**config.mk**
```make
export PLATFORM = asap7
export DESIGN_NAME = mem_access_controller
export DESIGN_NICKNAME = d
export VERILOG_FILES = /design/src/rtl/mem_access_controller.sv
export SDC_FILE = /design/constraint.sdc
export NUM_CORES = 1
export LEC_CHECK = 0
export BUFFER_PORTS_ARGS = -buffer_cell BUFx3_ASAP7_75t_R
export CORE_MARGIN = 1
export CORE_UTILIZATION = 54
export CORNER = TC
export DETAILED_ROUTE_END_ITERATION = 7
export HOLD_SLACK_MARGIN = 12.0
export PLACE_DENSITY = 0.88
export SYNTH_ARGS = -nofsm -noshare
export SYNTH_HDL_FRONTEND = slang
export SYNTH_SLANG_ARGS = --single-unit
```
**constraint.sdc**
```tcl
# times in ps, capacitances in fF
create_clock -name i_clk -period 766 [get_ports i_clk]
set_input_delay 76.6 -clock i_clk [delete_from_list [all_inputs] [get_ports i_clk]]
set_output_delay 76.6 -clock i_clk [all_outputs]
set_load 10 [all_outputs]
```
**src/rtl/mem_access_controller.sv**
```systemverilog
// Sequences pipeline loads/stores onto a multi-cycle req/ack data bus, freezing the
// pipeline until each access completes (ack) or is abandoned after TIMEOUT cycles.
module mem_access_controller #(
    parameter logic [31:0] ADDR_BASE = 32'd1024,
    parameter int unsigned WORD_AW   = 16,
    parameter int unsigned TIMEOUT   = 15
) (
    input  logic               i_clk,
    input  logic               i_rst,
    input  logic               i_mem_r_en,
    input  logic               i_mem_w_en,
    input  logic [31:0]        i_addr,
    input  logic [31:0]        i_st_val,
    output logic               o_freeze,
    output logic [31:0]        o_rdata,
    output logic               o_rdata_valid,
    output logic               o_err,
    output logic               o_bus_req,
    output logic               o_bus_we,
    output logic [WORD_AW-1:0] o_bus_addr,
    output logic [31:0]        o_bus_wdata,
    input  logic [31:0]        i_bus_rdata,
    input  logic               i_bus_ack
);

    typedef enum logic [1:0] {StIdle, StAccess, StDone} state_t;

    state_t             r_state, w_state_nxt;
    logic               r_bus_req, w_bus_req_nxt;
    logic               r_bus_we, w_bus_we_nxt;
    logic [WORD_AW-1:0] r_bus_addr, w_bus_addr_nxt;
    logic [31:0]        r_bus_wdata, w_bus_wdata_nxt;
    logic [31:0]        r_rdata, w_rdata_nxt;
    logic               r_rdata_valid, w_rdata_valid_nxt;
    logic               r_err, w_err_nxt;
    logic [7:0]         r_cnt, w_cnt_nxt;

    logic               w_req;
    logic [31:0]        w_addr_off;

    assign w_req      = i_mem_r_en | i_mem_w_en;
    assign w_addr_off = i_addr - ADDR_BASE;

    always_ff @(posedge i_clk or posedge i_rst) begin
        if (i_rst) begin
            r_state       <= StIdle;
            r_bus_req     <= 1'b0;
            r_bus_we      <= 1'b0;
            r_bus_addr    <= '0;
            r_bus_wdata   <= '0;
            r_rdata       <= '0;
            r_rdata_valid <= 1'b0;
            r_err         <= 1'b0;
            r_cnt         <= '0;
        end else begin
            r_state       <= w_state_nxt;
            r_bus_req     <= w_bus_req_nxt;
            r_bus_we      <= w_bus_we_nxt;
            r_bus_addr    <= w_bus_addr_nxt;
            r_bus_wdata   <= w_bus_wdata_nxt;
            r_rdata       <= w_rdata_nxt;
            r_rdata_valid <= w_rdata_valid_nxt;
            r_err         <= w_err_nxt;
            r_cnt         <= w_cnt_nxt;
        end
    end

    always_comb begin
        w_state_nxt       = r_state;
        w_bus_req_nxt     = r_bus_req;
        w_bus_we_nxt      = r_bus_we;
        w_bus_addr_nxt    = r_bus_addr;
        w_bus_wdata_nxt   = r_bus_wdata;
        w_rdata_nxt       = r_rdata;
        w_rdata_valid_nxt = 1'b0;
        w_err_nxt         = 1'b0;
        w_cnt_nxt         = r_cnt;
        unique case (r_state)
            StIdle: begin
                if (w_req) begin
                    // A simultaneous read+write request is issued as a write only.
                    w_state_nxt     = StAccess;
                    w_bus_req_nxt   = 1'b1;
                    w_bus_we_nxt    = i_mem_w_en;
                    w_bus_addr_nxt  = WORD_AW'(w_addr_off >> 2);
                    w_bus_wdata_nxt = i_st_val;
                    w_cnt_nxt       = '0;
                end
            end
            StAccess: begin
                if (i_bus_ack) begin
                    if (!r_bus_we) begin
                        w_rdata_nxt       = i_bus_rdata;
                        w_rdata_valid_nxt = 1'b1;
                    end
                    w_bus_req_nxt = 1'b0;
                    w_state_nxt   = StDone;
                end else if (r_cnt == 8'(TIMEOUT - 1)) begin
                    w_bus_req_nxt = 1'b0;
                    w_err_nxt     = 1'b1;
                    w_state_nxt   = StDone;
                end else begin
                    w_cnt_nxt = r_cnt + 8'd1;
                end
            end
            StDone: w_state_nxt = StIdle;
            default: w_state_nxt = StIdle;
        endcase
    end

    // Freeze in IDLE too, so the pipe never advances past a not-yet-issued access.
    assign o_freeze      = !i_rst && ((r_state == StIdle && w_req) || r_state == StAccess);
    assign o_rdata       = r_rdata;
    assign o_rdata_valid = r_rdata_valid;
    assign o_err         = r_err;
    assign o_bus_req     = r_bus_req;
    assign o_bus_we      = r_bus_we;
    assign o_bus_addr    = r_bus_addr;
    assign o_bus_wdata   = r_bus_wdata;

endmodule
```
==> flow_summary.yaml <==
outcome:
  status: "completed"
setup_path:
  path_max_fanout: 50
  worstSetupEndpointType: "output port"
  worstPathRequired_ps: 689
  crit_path_frequent_cell: "OA21x2"
  cp_top_family: "compound AO/OA/AOI/OAI gates"
  path_buf_inv: 1
  path_cells: "AND2x2, OA21x2, OA21x2, BUFx3"
  worstPathArrival_ps: 339
  critical_path_class: "reg2out"
  cp-start-kind: "register"
  cp_slowest_stage_delay_ps: 82
  worst_path_max_delay_cell: "OA21x2"
sta:
  rsz0062_at_grt: "no"
  finalSetupViolations: 0
  maxSlewHeadroom_pct: 29.36
  clock.fmax_mhz: 2404
  finalWorstSetupSlack_ps: 350.0
  hold_violations: 0
  fin_crit_ps: 416.0
  drv_slew: 0
  worst_slew_pin_slew_ps: 226.1
  finalSetupTns_ps: 0
  skew_ps: 4.528
  min_period_over_period_pct: 54.31
floorplan:
  core-area_sq_um: 112.6
  rows: 39
  die_x_microns: 12.74
  ioPinCount: 186
  die_area_sq_um: 162.4
  die_h_microns: 12.74
  initial_utilization_pct: 55.37
yosys:
  yosys-top-cells-area: "DFFASRHQNx1, OA21x2, OR2x2"
  netlist_area_sq_um: 62.34
  synth-seq-area-share_pct: 57.16
  synth_cell_types: 23
  ys_seq_elements: 94
  synth_fa_ha_area_share_pct: 0
  synth-xor-area-share_pct: 0.7951
  synth-compound-area-share_pct: 18.01
  synth_comb_area_leader: "compound AO/OA/AOI/OAI gates"
  yosys.area_share.simple_pct: 14.90
  yosysTopAreaCell: "DFFASRHQNx1"
  synth_cells: 425
  synth_commonest_cells: "INVx1, DFFASRHQNx1, OA21x2, OR2x2, BUFx2"
  synthFlopType: "DFFASRHQNx1"
  yosysMostFrequentCell: "INVx1"
  async_flop_share_pct: 100.0
  netlist.area_leader.share_pct: 57.16
  yosysWarnings: 1
  syn_avg_cell_area_sq_um: 0.1467
layout:
  final_layout_size_suffix_gt1_share_pct: 51.38
  n_antenna_cell: 0
  multi_input_area_sq_um: 21.01
  ff_latch_area_sq_um: 35.63
  fillers: 560
  areaGrowthSynthToFinish_pct: 35.22
  layout.nets: 783
detailed_routing:
  drc_errors: 0
  viasPerCell: 6.090
  vias: 4659
  route.m3.wl_microns: 663
  drt-m2-wl_microns: 441
  avgRoutedWirePerCell_microns: 1.782
  routed_wl_microns: 1363
  wl_m4_microns: 146
  postRouteAntennaNets: 0
  drt_iter0_markers: 135
  first_pass_iters: 3
pwr:
  vdd_drop_max_v: 0.005443
  power.total_uw: 944.5
  powerDensity_mw_per_mm2: 11200
  leakagePower_uw: 0.06306
cts:
  worstSkewPairLatency_ps: 64
  cts_tree: "built"
  cts_setup_buffers: 0
  h-tree-depth: 3
  numCtsBuffers: 9
  cts_resized: 0
  cts_root_buffer: "BUFx4"
  clock_sinks: 94
  hold_buffers: 0
  clk_pin_slew_worst_paths_ps: 27
  clk_path_buf_depth: 2
placed_design:
  place_ws_ps: 378.6
  dp_hpwl_microns: 1032
  port_buffers: 169
  gp_congestion: 0.5550
global_routing:
  grt_max_degree: 71
  overflow: 0
  grt_pass1_vias: 4552
  track_usage_pct: 10.43
  grt_pass1_wl_microns: 2188
hold_path:
  hp-class: "in2async"
run:
  maxCapViolations: 0
==> report_power, final <==
| part | internal [uW] | switching (uW) |
|---|---|---|
| clock | 46.1 | 45.9 |
| combinational | 200 | 379 |
| sequential | 246 | 26.9 |
==> cell usage in the layout, fill, tap and decap left out, drive strengths merged, types with 5 or more instances in the layout <==
cell type / count
TIEHI: 94
DFFASRHQN: 94
OA21: 82
NAND2: 7
AND2: 6
INV: 97
AO21: 5
OR2: 73
OR3: 9
OAI21: 8
AOI21: 7
BUF: 187
==> path summary, 6_finish.rpt <==
check | to | cells past startpoint | slack, ps | start
max in group asynchronous | o_bus_wdata[20]$_DFFE_PP0P_ | 3 | 602 | i_rst
min in group i_clk | o_bus_we$_DFFE_PP0P_ | 2 | 33 | i_mem_w_en
max reg2reg | o_rdata[21]$_DFFE_PP0P_ | 5 | 384 | r_state[1]$_DFFE_PP0P_
min reg2reg | o_bus_addr[14]$_DFFE_PP0P_ | 1 | 56 | o_bus_addr[14]$_DFFE_PP0P_
min | o_rdata[23]$_DFFE_PP0P_ | 2 | 24 | i_rst
max | o_freeze | 4 | 350 | r_state[0]$_DFFE_PP0P_
==> layout make-up <==
cell class                      instances  area share [%]
Tie cell                               94           4.877
Clock buffer                           15           2.248
Sequential cell                        94           42.27
Tap cell                               78           2.698
Inverter                               96           5.016
Multi-Input combinational cell        215           24.92
Clock inverter                          1          0.1211
Timing Repair Buffer                  172           17.85
==> stage by stage <==
| step | instance area [sq um] | util [%] | hold WS (ps) | std cells |
|---|---|---|---|---|
| detailed placement | 82.30 | 73.10 | 57.29 | 749 |
| CTS | 84.30 | 74.88 | 22.44 | 765 |
| global route | 84.30 | 74.88 | 20.85 | 765 |
| floorplan | 66.41 | - | 55.20 | 518 |
| finish | 84.30 | 74.88 | 23.50 | 765 |
| global placement | 82.30 | 73.10 | 57.19 | 749 |
==> registers in the layout, indices dropped and copies added, names as in the netlist <==
name	count
r_state	2
o_rdata	32
o_bus_we	1
o_bus_wdata	32
o_err	1
o_bus_req	1
o_rdata_valid	1
o_bus_addr	16
r_cnt	8
==> layer usage <==
metal  track usage, %  up-vias  share of wire, %
M7                  0        -                 0
M6                  0        0                 0
M5              5.643        0               8.2
M4              3.085      122                11
M3              20.68      353                49
M2              22.37     2464                32
M1                  -     1720                 -
==> cells by family after synthesis <==
group                     after synthesis
DFF                                    94
AOI/OAI and AO/OA                     107
other                                   1
buffers and inverters                 115
and+or+nand+nor                       105
xor gates and xnor gates                3
Note: power is estimated with default switching activity, not from simulation.
